`src/rtl/tick_init_ctrl.sv`:
```
// tick_init_ctrl: debounced init/pause buttons driving an INIT/RUN/PAUSE FSM and a 1 Hz divider
// Ports:
//   fpga_clk      system clock, all logic on the rising edge
//   sys_rst_n     asynchronous active-low reset
//   btn_init      raw init button, asynchronous, active-high, bouncy
//   btn_pause     raw pause/resume button, asynchronous, active-high, bouncy
//   sys_init_ctrl high while the FSM is in INIT
//   clk_1Hz       divided 50% square wave
//   tick_1Hz      one-cycle pulse once per divider period
//   state         FSM state: 00=INIT, 01=RUN, 10=PAUSE
module tick_init_ctrl #(
    parameter int TICK_DIV  = 100_000_000,
    parameter int DB_CYCLES = 1_000_000
) (
    input  logic       fpga_clk,
    input  logic       sys_rst_n,
    input  logic       btn_init,
    input  logic       btn_pause,
    output logic       sys_init_ctrl,
    output logic       clk_1Hz,
    output logic       tick_1Hz,
    output logic [1:0] state
);
    localparam int CW = $clog2(TICK_DIV);
    localparam int DW = $clog2(DB_CYCLES);
    localparam logic [CW-1:0] CNT_MAX  = CW'(TICK_DIV - 1);
    localparam logic [CW-1:0] CNT_HALF = CW'(TICK_DIV / 2);
    localparam logic [DW-1:0] DB_MAX   = DW'(DB_CYCLES - 1);
    localparam logic [1:0] ST_INIT  = 2'b00;
    localparam logic [1:0] ST_RUN   = 2'b01;
    localparam logic [1:0] ST_PAUSE = 2'b10;

    // bit 0 carries init, bit 1 carries pause through the conditioning chain
    logic [1:0]    btn_raw, sync1, sync2, db, db_d, rise;
    logic [DW-1:0] db_cnt [2];
    logic [CW-1:0] count, count_nxt;
    logic [1:0]    state_nxt;
    logic          clk_nxt, tick_nxt;

    assign btn_raw       = {btn_pause, btn_init};
    assign sys_init_ctrl = state == ST_INIT;

    always_ff @(posedge fpga_clk or negedge sys_rst_n) begin
        if (!sys_rst_n) begin
            sync1 <= '0;
            sync2 <= '0;
            db    <= '0;
            db_d  <= '0;
            for (int i = 0; i < 2; i++) db_cnt[i] <= '0;
        end else begin
            sync1 <= btn_raw;
            sync2 <= sync1;
            db_d  <= db;
            for (int i = 0; i < 2; i++) begin
                if (sync2[i] == db[i]) begin
                    db_cnt[i] <= '0;
                end else if (db_cnt[i] == DB_MAX) begin
                    db[i]     <= sync2[i];
                    db_cnt[i] <= '0;
                end else begin
                    db_cnt[i] <= db_cnt[i] + DW'(1);
                end
            end
        end
    end

    // init_rise overrides everything; in PAUSE the clock level is held rather than
    // recomputed, because the frozen count may already sit one step past the half point
    always_comb begin
        rise      = db & ~db_d;
        state_nxt = rise[0]            ? ST_INIT :
                    state == ST_INIT   ? (db[0] ? ST_INIT : ST_RUN) :
                    state == ST_RUN    ? (rise[1] ? ST_PAUSE : ST_RUN) :
                    state == ST_PAUSE  ? (rise[1] ? ST_RUN : ST_PAUSE) : ST_INIT;
        count_nxt = (rise[0] || state == ST_INIT) ? '0 :
                    state == ST_RUN ? (count == CNT_MAX ? '0 : count + CW'(1)) : count;
        clk_nxt   = (rise[0] || state == ST_INIT) ? 1'b0 :
                    state == ST_RUN ? (count >= CNT_HALF) : clk_1Hz;
        tick_nxt  = !rise[0] && state == ST_RUN && count == CNT_MAX;
    end

    always_ff @(posedge fpga_clk or negedge sys_rst_n) begin
        if (!sys_rst_n) begin
            state    <= ST_INIT;
            count    <= '0;
            clk_1Hz  <= 1'b0;
            tick_1Hz <= 1'b0;
        end else begin
            state    <= state_nxt;
            count    <= count_nxt;
            clk_1Hz  <= clk_nxt;
            tick_1Hz <= tick_nxt;
        end
    end
endmodule

```
`config.mk`:
```
export PLATFORM = asap7
export DESIGN_NAME = tick_init_ctrl
export DESIGN_NICKNAME = d
export VERILOG_FILES = /design/src/rtl/tick_init_ctrl.sv
export SDC_FILE = /design/constraint.sdc
export NUM_CORES = 1
export LEC_CHECK = 0
export BUFFER_PORTS_ARGS = -buffer_cell BUFx2_ASAP7_75t_R
export CAP_MARGIN = 20
export CORE_ASPECT_RATIO = 1.5
export CORE_UTILIZATION = 50
export CORNER = BC
export DETAILED_ROUTE_END_ITERATION = 8
export HOLD_SLACK_MARGIN = 6.0
export PLACE_DENSITY = 0.76
export SETUP_SLACK_MARGIN = 50.0
export SYNTH_ARGS = -nofsm -noshare
export SYNTH_HDL_FRONTEND = slang
export SYNTH_SLANG_ARGS = --single-unit
```
`constraint.sdc`:
```
# times in ps, capacitances in fF
create_clock -name fpga_clk -period 515 [get_ports fpga_clk]
set_input_delay 103 -clock fpga_clk [delete_from_list [all_inputs] [get_ports fpga_clk]]
set_output_delay 103 -clock fpga_clk [all_outputs]
set_load 1 [all_outputs]
```
# --- After elaboration in Yosys (flattened, before gate mapping) ---
# Index checks and enable logic that the tools add are counted.
totals:
  ff_bits: 79
  in_bits: 4
classes:
  n_addsub: 3
  magnitude_cmp: 1
  n_eq_ne: 7
  n_mux: 16
  bitwise: 4
  reduce_logical: 8
op_table:
  columns: ["op", "count"]
  rows:
  - ["$mux W27", 3]
  - ["$mux W20", 4]
  - ["$add A20 B1 Y20 const B", 2]
  - ["$eq A20 B20 Y1 const B", 2]
  - ["$add A27 B1 Y27 const B", 1]
  - ["$eq A27 B27 Y1 const B", 1]
  - ["$ge A27 B26 Y1 const B", 1]
  - ["$mux W2", 6]
  - ["$reduce_and A2 Y1", 2]
  - ["$mux W1", 3]
  - ["$and A2 B2 Y2", 1]
  - ["$eq A1 B1 Y1", 2]
  - ["$eq A2 B1 Y1 const B", 1]
  - ["$eq A2 B2 Y1 const B", 1]
  - ["$logic_and A1 B1 Y1", 2]
  - ["$logic_not A2 Y1", 1]
  - ["$not A1 Y1", 2]
  - ["$not A2 Y2", 1]
  - ["$reduce_bool A2 Y1", 1]
  - ["$logic_not A1 Y1", 1]
  - ["$logic_or A1 B1 Y1", 1]

# --- Depth between registers and ports, before layout ---
# Gate-level depths: netlist of the first run.
logic_depth:
  depth_word: 7
  mapped_depth: 8

# --- Worst setup path before layout of the first run ---
# OpenSTA, ideal clock, no wires.
synth_timing:
  path_type: "register to register"
  startpoint: "reg db_cnt[0] (netlist bit)"
  endpoint: "reg db_cnt[18] (netlist bit)"
  setup_ps: 14.5
  arrival_time_ps: 223.7
  t_required_ps: 500.5
  path_slack_ps: 276.7
  stages_incl_launch_ff: 6
  synth_period_minus_slack_ps: 238.3
  path_cell_list: "DFFASRHQNx1 OR5x2 OR4x2 OR5x1 XOR2x2 AND2x4"
synth_between:
  elab_chain_len: 3
  elab_cells_between_ends: 4
synth_rtl:
  columns: ["item", "line", "text"]
  rows:
  - ["start: declaration", "35", "logic [DW-1:0] db_cnt [2];"]
  - ["start signal: indexed assignment", "61", "db_cnt[i] <= db_cnt[i] + DW'(1);"]
  - ["$add A20 B1 Y20 / $eq A20 B20 Y1 (equally long branches)", "61, 57", null]
  - ["$mux W20 *", "57", "end else if (db_cnt[i] == DB_MAX) begin"]
  - ["$mux W20 *", "55", "if (sync2[i] == db[i]) begin"]
# Every way passes the cells marked *; elsewhere a longest branch is shown, timed or not.
# A chain may end at the register's enable or synchronous reset.

# --- Final worst setup path of the first run ---
layout_timing:
  startpoint: "reg count[1]"
  endpoint: "reg count[18]"
layout_between:
  elab_chain_len: 4
  elab_cells_between_ends: 5
layout_rtl:
  columns: ["item", "line", "text"]
  rows:
  - ["start: declaration", "36", "logic [CW-1:0] count, count_nxt;"]
  - ["start signal: assignment", "90", "count <= count_nxt;"]
  - ["$add A27 B1 Y27 / $eq A27 B27 Y1 (equally long branches)", "76", "state == ST_RUN ? (count == CNT_MAX ? '0 : count + CW'(1)) : count;"]
  - ["$mux W27 * (2 in a row)", "76", null]
  - ["$mux W27 *", "75", "count_nxt = (rise[0] || state == ST_INIT) ? '0 :"]
# Every way passes the cells marked *; elsewhere a longest branch is shown, timed or not. The select of a mux whose other input is x is not followed.

==> qor.yml, run 1 <==
synth.top_cell.area_share: 0.493
cp.arrival_ps: 309
diodes: 0
m3_length_microns: 558
hp-class: "register to register"
grt_overflow: 0
post-route-cell-area_sq_um: 68.8
power_density_nw_per_um2: 5010
utilization: 0.580
setup_tns_ps: 0
cts_setup_buffers: 0
drtPass1Iterations: 3
ctsResizeCount: 0
post-place-cells: 564
root_buffer: "BUFx4"
crit_chain: "OR3x1 -> OR4x1 -> OR5x1 -> XOR2x2 -> AND2x2"
grtUsageTotal: 0.0720
status: "completed"
ir_drop_mv: 1.74
yosys-top-cells-count: "DFFASRHQNx1 (79), AND3x1 (32), INVx1 (28), NAND2x1 (27), OR3x1 (24)"
yosysMostFrequentCell: "DFFASRHQNx1"
route.m4.wl_microns: 64
dp_slack_ps: 248
synth_top_cell_by_area: "DFFASRHQNx1"
finalClockSkew_ps: 3.56
worstMarginPinSlew_ps: 213
clkTransAtPathRegs_ps: 19
gp_congestion: 0.574
critPathMaxFanout: 18
grt_pass1_vias: 3645
path_buf_inv: 0
grt_max_degree: 66
setup_ws_ps: 241
syn_area_sq_um: 60.7
core_area_sq_um: 119
die_h_microns: 15.5
synth_cells: 394
wl_m2_microns: 345
wl_microns: 991
cts_num_sinks: 79
regArea_sq_um: 29.9
period_share: 0.532
grt_pass1_wl_microns: 1650
async_flop_share: 1.00
rows: 49
setup.worst_path.start: "count[1]"
maxCapViolations: 0
yosysWarnings: 1
io_pins: 9
fin_nets: 481
multiInputGateArea_sq_um: 28.1
reg2reg_from: "count[1]"
cts_tree: "built"
setup_viol: 0
rsz0062_at_grt: "no"
synth_seq_cells: 79
viasPerCell: 6.83
period_needed_ps: 274
clock_latency_ps: 48
seq_area_frac_synth: 0.493
maxSlewViolCount: 0
fillers: 626
initial_core_util: 0.512
slowest_delay_ps: 69
routedWlPerCell_microns: 1.71
p_total_mw: 0.345
crit_type: "register to register"
cpMaxStageDelayCell: "OR4x1"
max_freq_ghz: 3.65
syn_avg_cell_area_sq_um: 0.154
crit_path_end_kind: "register"
drcViolationCount: 0
portBuffers: 8
drtAntennaViolNets: 0
hold_viol: 0
slew_headroom: 0.335
drt_iter0_markers: 97
ys_top_cells_by_area: "DFFASRHQNx1 (49%), AND3x1 (4.6%), NAND2x1 (3.9%), OR4x1 (3.9%), OAI21x1 (3.8%)"
ys.flop_type: "DFFASRHQNx1"
stdcell_count: 580
fp.dieW_microns: 11.0
clock_path_buffers: 2
cp.required_ps: 550
cts_made_buffers: 9
leakage_nw: 31.8
ys_types: 40
drive_gt1_frac: 0.224
dpl_cell_area_sq_um: 66.5
dieArea_sq_um: 170
vias: 3960
crit_family: "simple AND/OR/NAND/NOR gates"
h-tree-depth: 3
hold_path_startpoint: "sync1[0]"
whs_ps: 31.8
worst_setup_path_start_kind: "register"
area_growth_pct: 13.3
holdBufCountCts: 0
hpwl_microns: 693
-- worst reg2reg max path, stage by stage (launching register included) --
cell,delay (ps)
DFFASRHQNx1,52
OR3x1,45
OR4x1,70
OR5x1,53
XOR2x2,27
AND2x2,14
-- layer usage --
metal | GRT usage | part of all wire
M2 | 0.148 | 0.35
M4 | 0.0174 | 0.065
M6 | 0 | 0
M5 | 0.0231 | 0.023
M3 | 0.160 | 0.56
M7 | 0 | 0
-- state kept, by name, summed over array words and instances (netlist names) --
name	flops
db_cnt	40
db_d	2
sync1	2
clk_1Hz	1
sync2	2
count	27
db	2
tick_1Hz	1
state	2
-- cell type report --
type	count	area share
tie	79	0.0503
inverter	28	0.0178
tap	98	0.0416
multi-input combinational	270	0.409
clock inverter	2	0.00254
timing repair buffer	10	0.0127
clock buffer	14	0.0303
sequential	79	0.436
-- cell families (layout without fill, tap and decap cells) --
logic type                Yosys count  in the layout  share of synthesized area
AOI/OAI and AO/OA                  65             65                      0.125
and+or+nand+nor                   188            188                      0.293
xor gates and xnor gates           17             17                     0.0449
other                               1             79                   0.000720
buffers and inverters              44             54                     0.0425
DFF                                79             79                      0.493
-- path summary, 6_finish.rpt --
path                              end  slack [ps]  cells after the start
max in group asynchronous  db_cnt[16]         325                      2
min                          sync2[0]          32                      1
min reg2reg                  sync2[0]          32                      1
max                         count[18]         241                      5
max reg2reg                 count[18]         241                      5
min in group asynchronous    count[9]          99                      1
-- cell usage in the layout (no fill, tap or decap), types with 11 or more instances in the layout --
cell	instances
NAND2x1	27
DFFASRHQNx1	79
OAI21x1	20
OR3x1	24
AND3x1	32
TIEHIx1	79
OR2x2	17
INVx1	28
OA21x2	11
XOR2x2	14
AND2x2	22
OR5x1	12
OR4x1	23
AO21x1	14
-- power by group --
group | switching (mW) | leakage [nW] | total (mW) | internal [mW]
Clock | 0.0813 | 1.96 | 0.191 | 0.109
Sequential | 0.00234 | 8.07 | 0.137 | 0.134
Combinational | 0.0131 | 21.8 | 0.0174 | 0.00423
Total | 0.0968 | 31.8 | 0.345 | 0.248
Note: power is estimated with default switching activity, not from simulation.
==> run 2: changes to the inputs <==
==> constraint.sdc (replaced) <==
# times in ps, capacitances in fF
create_clock -name fpga_clk -period 270 [get_ports fpga_clk]
set_input_delay 54 -clock fpga_clk [delete_from_list [all_inputs] [get_ports fpga_clk]]
set_output_delay 54 -clock fpga_clk [all_outputs]
set_load 1 [all_outputs]
==> qor.yml, run 2 (synthesis results as in run 1) <==
status: "completed"
path_buf_inv: 1
h-tree-depth: 3
io_pins: 9
core_area_sq_um: 119
max_freq_ghz: 4.47
setup_viol: 0
drtAntennaViolNets: 0
ir_drop_mv: 3.72
swShare: 0.285
drtPass1Iterations: 4
grt_overflow: 0
period_needed_ps: 224
drcViolationCount: 0
reg_top3: "db_cnt: 40 flops, count: 27 flops"
grt_pass1_vias: 3735
setup_tns_ps: 0
viasPerCell: 6.66
slew_headroom: 0.754
crit_path_end_kind: "register"
clkTransAtPathRegs_ps: 19
cts_num_sinks: 79
hpwl_microns: 681
routedWlPerCell_microns: 1.68
area_growth_pct: 18.1
die_h_microns: 15.5
rsz0062_at_grt: "yes"
grt_use_m4: 0.0232
leakage_nw: 36.7
comb_power_share: 0.063
multiInputGateArea_sq_um: 28.3
hold_viol: 0
fin_nets: 517
root_buffer: "BUFx4"
power.switching_mw: 0.181
grtUsageTotal: 0.0738
worst_setup_path_start_kind: "register"
maxCapViolations: 0
grt_max_degree: 60
cpMaxStageDelayCell: "DFFASRHQNx1"
regArea_sq_um: 29.9
grt_use_m2: 0.148
worstMarginPinSlew_ps: 78.6
maxSlewViolCount: 0
cts_made_buffers: 9
p_int_mw: 0.453
crit_type: "register to register"
vias: 4101
cts_tree: "built"
grt.busiest_layer: "M3"
drive_gt1_frac: 0.286
top_register: "db_cnt"
grt_pass1_wl_microns: 1660
crit_family: "simple AND/OR/NAND/NOR gates"
gp_congestion: 0.563
portBuffers: 8
power_density_nw_per_um2: 8840
largest_register_ffs: 40
fp.dieW_microns: 11.0
finalClockSkew_ps: 3.11
period_share: 0.829
initial_core_util: 0.512
diodes: 0
clock_latency_ps: 48
wl_microns: 1030
rows: 49
p_total_mw: 0.634
clock_path_buffers: 2
hp-class: "input pin to asynchronous set/reset pin"
cp.required_ps: 304
use_m3: 0.165
crit_chain: "OR5x2 -> OR4x2 -> BUFx3 -> OR3x2 -> XOR2x2 -> AND2x2"
critPathMaxFanout: 4
seqPwrFrac: 0.408
cp.arrival_ps: 257
pwr-share-clk: 0.529
slowest_delay_ps: 49
fillers: 602
dieArea_sq_um: 170
layout_common_cells: "DFFASRHQNx1 (79), TIEHIx1 (79), BUFx3 (34), AND3x1 (32), INVx1 (28)"
drt_iter0_markers: 127
==> run 2: changes by cell type in the layout (fill, tap and decap cells not counted), sizes merged <==
cell	change
INV	-1
BUF	+36
OR4	+1
==> run 2: timing repair <==
action | CTS | global route
endpoints found under the setup margin | 17 | 6
gates resized for setup | 4 | 0
setup buffers | 17 | 9
cloned | 1 | 0
hold endpoints to repair | 2 | 0
pin swaps | 8 | 6
hold buffers | 2 | 0
==> run 2: worst reg2reg max path: cells and delay by family, from the launching register on <==
| kind | cells | stage delay [ps] |
|---|---|---|
| xor+xnor | 1 | 25 |
| buf+inv | 1 | 16 |
| simple gates | 4 | 119 |
| flops | 1 | 49 |
==> run 2: routing by layer <==
| layer | routed length (microns) | part of all wire |
|---|---|---|
| M4 | 75 | 0.073 |
| M3 | 581 | 0.56 |
| M6 | 0 | 0 |
| M5 | 27 | 0.026 |
| M7 | 0 | 0 |
| M2 | 348 | 0.34 |
==> run 2: layout make-up <==
type | instances | area share
Sequential cell | 79 | 0.418
Multi-Input combinational cell | 271 | 0.395
Timing Repair Buffer | 45 | 0.0537
Tie cell | 79 | 0.0482
Tap cell | 98 | 0.0399
Clock buffer | 15 | 0.0277
Inverter | 28 | 0.0171
Clock inverter | 1 | 0.00102
==> run 2: metrics by stage <==
stage | cell area, sq um | cells | setup slack (ps) | hold WS, ps | util
finish | 71.7 | 616 | 46.3 | 14.2 | 0.605
global route | 71.7 | 616 | 44.5 | 13.4 | 0.605
CTS | 70.9 | 607 | 47.0 | 14.6 | 0.598
detailed placement | 67.1 | 571 | 28.1 | 31.1 | 0.566
global placement | 67.1 | 571 | 30.5 | 31.0 | 0.566
floorplan | 64.1 | 472 | 35.4 | 30.8 | -
==> run 2: path summary, 6_finish.rpt <==
| path | depth (start not counted) | slack, ps | start | endpoint |
|---|---|---|---|---|
| max in group asynchronous | 2 | 191 | sys_rst_n | db_cnt[0] |
| worst max-delay path | 6 | 46 | db_cnt[3] | db_cnt[16] |
| worst min register to register | 1 | 31 | sync1[0] | sync2[0] |
| min in group fpga_clk | 2 | 16 | btn_init | sync1[0] |
| worst min-delay path | 1 | 14 | sys_rst_n | db_cnt[22] |
| worst max register to register | 6 | 46 | db_cnt[3] | db_cnt[16] |
==> run 2: power groups by stage <==
stage          clock network (mW)  logic (mW)  registers [mW]
2_1_floorplan                   0      0.0223           0.268
3_3_place_gp                    0      0.0330           0.268
3_5_place_dp                    0      0.0332           0.268
4_1_cts                     0.337      0.0371           0.260
5_1_grt                     0.350      0.0422           0.259
6_report                    0.335      0.0398           0.259
==> run 3: changes to the inputs <==
--- a/config.mk
+++ b/config.mk
@@ -12,7 +12,7 @@
 export CORNER = BC
 export DETAILED_ROUTE_END_ITERATION = 8
 export HOLD_SLACK_MARGIN = 6.0
-export PLACE_DENSITY = 0.76
+export PLACE_DENSITY = 0.79
 export SETUP_SLACK_MARGIN = 50.0
 export SYNTH_ARGS = -nofsm -noshare
 export SYNTH_HDL_FRONTEND = slang
==> constraint.sdc (replaced) <==
# times in ps, capacitances in fF
create_clock -name fpga_clk -period 200 [get_ports fpga_clk]
set_input_delay 40 -clock fpga_clk [delete_from_list [all_inputs] [get_ports fpga_clk]]
set_output_delay 40 -clock fpga_clk [all_outputs]
set_load 1 [all_outputs]
==> qor.yml, run 3 (synthesis results as in run 1) <==
setup_viol: 23
period_needed_ps: 217
drtPass1Iterations: 4
dpl_cell_area_sq_um: 73.5
utilization: 0.700
crit_type: "register to register"
hold_viol: 0
layout_commonest_cell: "BUFx3"
layout_common_cells: "BUFx3 (108), DFFASRHQNx1 (79), TIEHIx1 (79), AND3x1 (32), BUFx6f (27)"
worstReg2RegEnd: "db_cnt[16]"
crit_path_end_kind: "register"
r2r_cells: 6
reg2reg_from: "db_cnt[1]"
cpMaxStageDelayCell: "DFFASRHQNx1"
core_area_sq_um: 119
grtUsageTotal: 0.0868
crit_family: "simple AND/OR/NAND/NOR gates"
drt_iter0_markers: 100
crit_chain: "OR5x2 -> OR4x2 -> BUFx3 -> OR3x2 -> XOR2x2 -> AND2x2"
violations: "setup timing"
initial_core_util: 0.512
portBuffers: 8
maxCapViolations: 0
hp-class: "input pin to asynchronous set/reset pin"
reg_top3: "db_cnt: 40 flops, count: 27 flops"
grt_overflow: 0
worstMarginPinSlew_ps: 147
r2r_setup_slack_ps: -17
viasPerCell: 6.39
wl_microns: 1210
ir_drop_mv: 3.36
cts_num_sinks: 79
cp.required_ps: 235
grt_max_degree: 80
vias: 4572
worst_setup_path_start_kind: "register"
hpwl_microns: 776
rsz0062_at_grt: "yes"
status: "complete, but fails checks"
critPathMaxFanout: 5
cp.arrival_ps: 252
drtAntennaViolNets: 0
rows: 49
clock_latency_ps: 49
h-tree-depth: 3
slowest_delay_ps: 44
fillers: 539
slew_headroom: 0.542
drcViolationCount: 0
period_share: 1.08
die_h_microns: 15.5
gp_congestion: 0.578
route.m4.wl_microns: 96
maxSlewViolCount: 0
fin_nets: 617
finalClockSkew_ps: 3.76
path_buf_inv: 1
largest_register_ffs: 40
wl_m2_microns: 371
diodes: 0
fp.dieW_microns: 11.0
dp_slack_ps: -13.7
grt_pass1_wl_microns: 1940
area_growth_pct: 36.7
drive_gt1_frac: 0.417
m3_length_microns: 711
post-route-cell-area_sq_um: 83.0
grt_pass1_vias: 4338
clkTransAtPathRegs_ps: 20
cts_made_buffers: 9
power_density_nw_per_um2: 9780
p_total_mw: 0.812
io_pins: 9
cts_tree: "built"
top_register: "db_cnt"
max_freq_ghz: 4.61
leakage_nw: 55.5
clock_path_buffers: 2
dieArea_sq_um: 170
setup_ws_ps: -16.7
routedWlPerCell_microns: 1.69
root_buffer: "BUFx4"
run 3: cell count changes in the layout (fill, tap and decap cells not counted), moves of 3 or more:
cell	previous run	this run
NOR2x2	0	4
BUFx6f	1	27
NOR2x1	8	4
BUFx2	11	8
BUFx3	34	108
AND2x4	1	4
run 3: what timing repair did:
item	in CTS	in global routing
gates cloned	3	0
endpoints found under the hold margin	2	0
pin swaps	58	51
setup endpoints to repair	67	68
hold buffers	4	0
setup buffers	35	20
resized for setup	43	17
run 3: stage by stage:
stage,hold WS (ps),cells,setup TNS [ps]
floorplan,23.1,472,-379
global placement,31.0,638,-67.1
detailed placement,31.4,638,-102
CTS,11.7,696,-148
global route,6.56,716,-294
finish,5.89,716,-188
run 3: worst max-delay path by stage:
| stage | startpoint | depth (start not counted) | to | slack (ps) |
|---|---|---|---|---|
| floorplan | db_cnt[1] | 5 | db_cnt[18] | -34 |
| global placement | db_cnt[4] | 5 | db_cnt[18] | -11 |
| detailed placement | db_cnt[4] | 5 | db_cnt[18] | -14 |
| CTS | db_cnt[4] | 6 | db_cnt[16] | -16 |
| global route | db_cnt[0] | 6 | db_cnt[19] | -20 |
| finish | db_cnt[1] | 6 | db_cnt[16] | -17 |
run 3: layer usage:
metal  vias up  part of all wire  track usage
M5           0             0.028       0.0300
M3         234              0.59        0.201
M7           -                 0            0
M4          32             0.079       0.0197
M1        1761                 -            -
M2        2545              0.31        0.168
M6           0                 0            0
run 3: layout make-up:
class | count | area (sq um) | share of cell area
inverter | 28 | 1.27 | 0.0153
multi-input combinational | 272 | 29.5 | 0.355
clock inverter | 4 | 0.335 | 0.00404
tie | 79 | 3.46 | 0.0416
timing repair buffer | 144 | 14.3 | 0.172
clock buffer | 12 | 1.40 | 0.0169
tap | 98 | 2.86 | 0.0344
sequential | 79 | 29.9 | 0.361
run 3: power breakdown:
part | leakage (nW) | total, mW | switching (mW) | internal [mW]
sequential | 8.07 | 0.349 | 0.00296 | 0.346
combinational | 46.1 | 0.0653 | 0.0407 | 0.0246
clock | 1.35 | 0.398 | 0.216 | 0.182
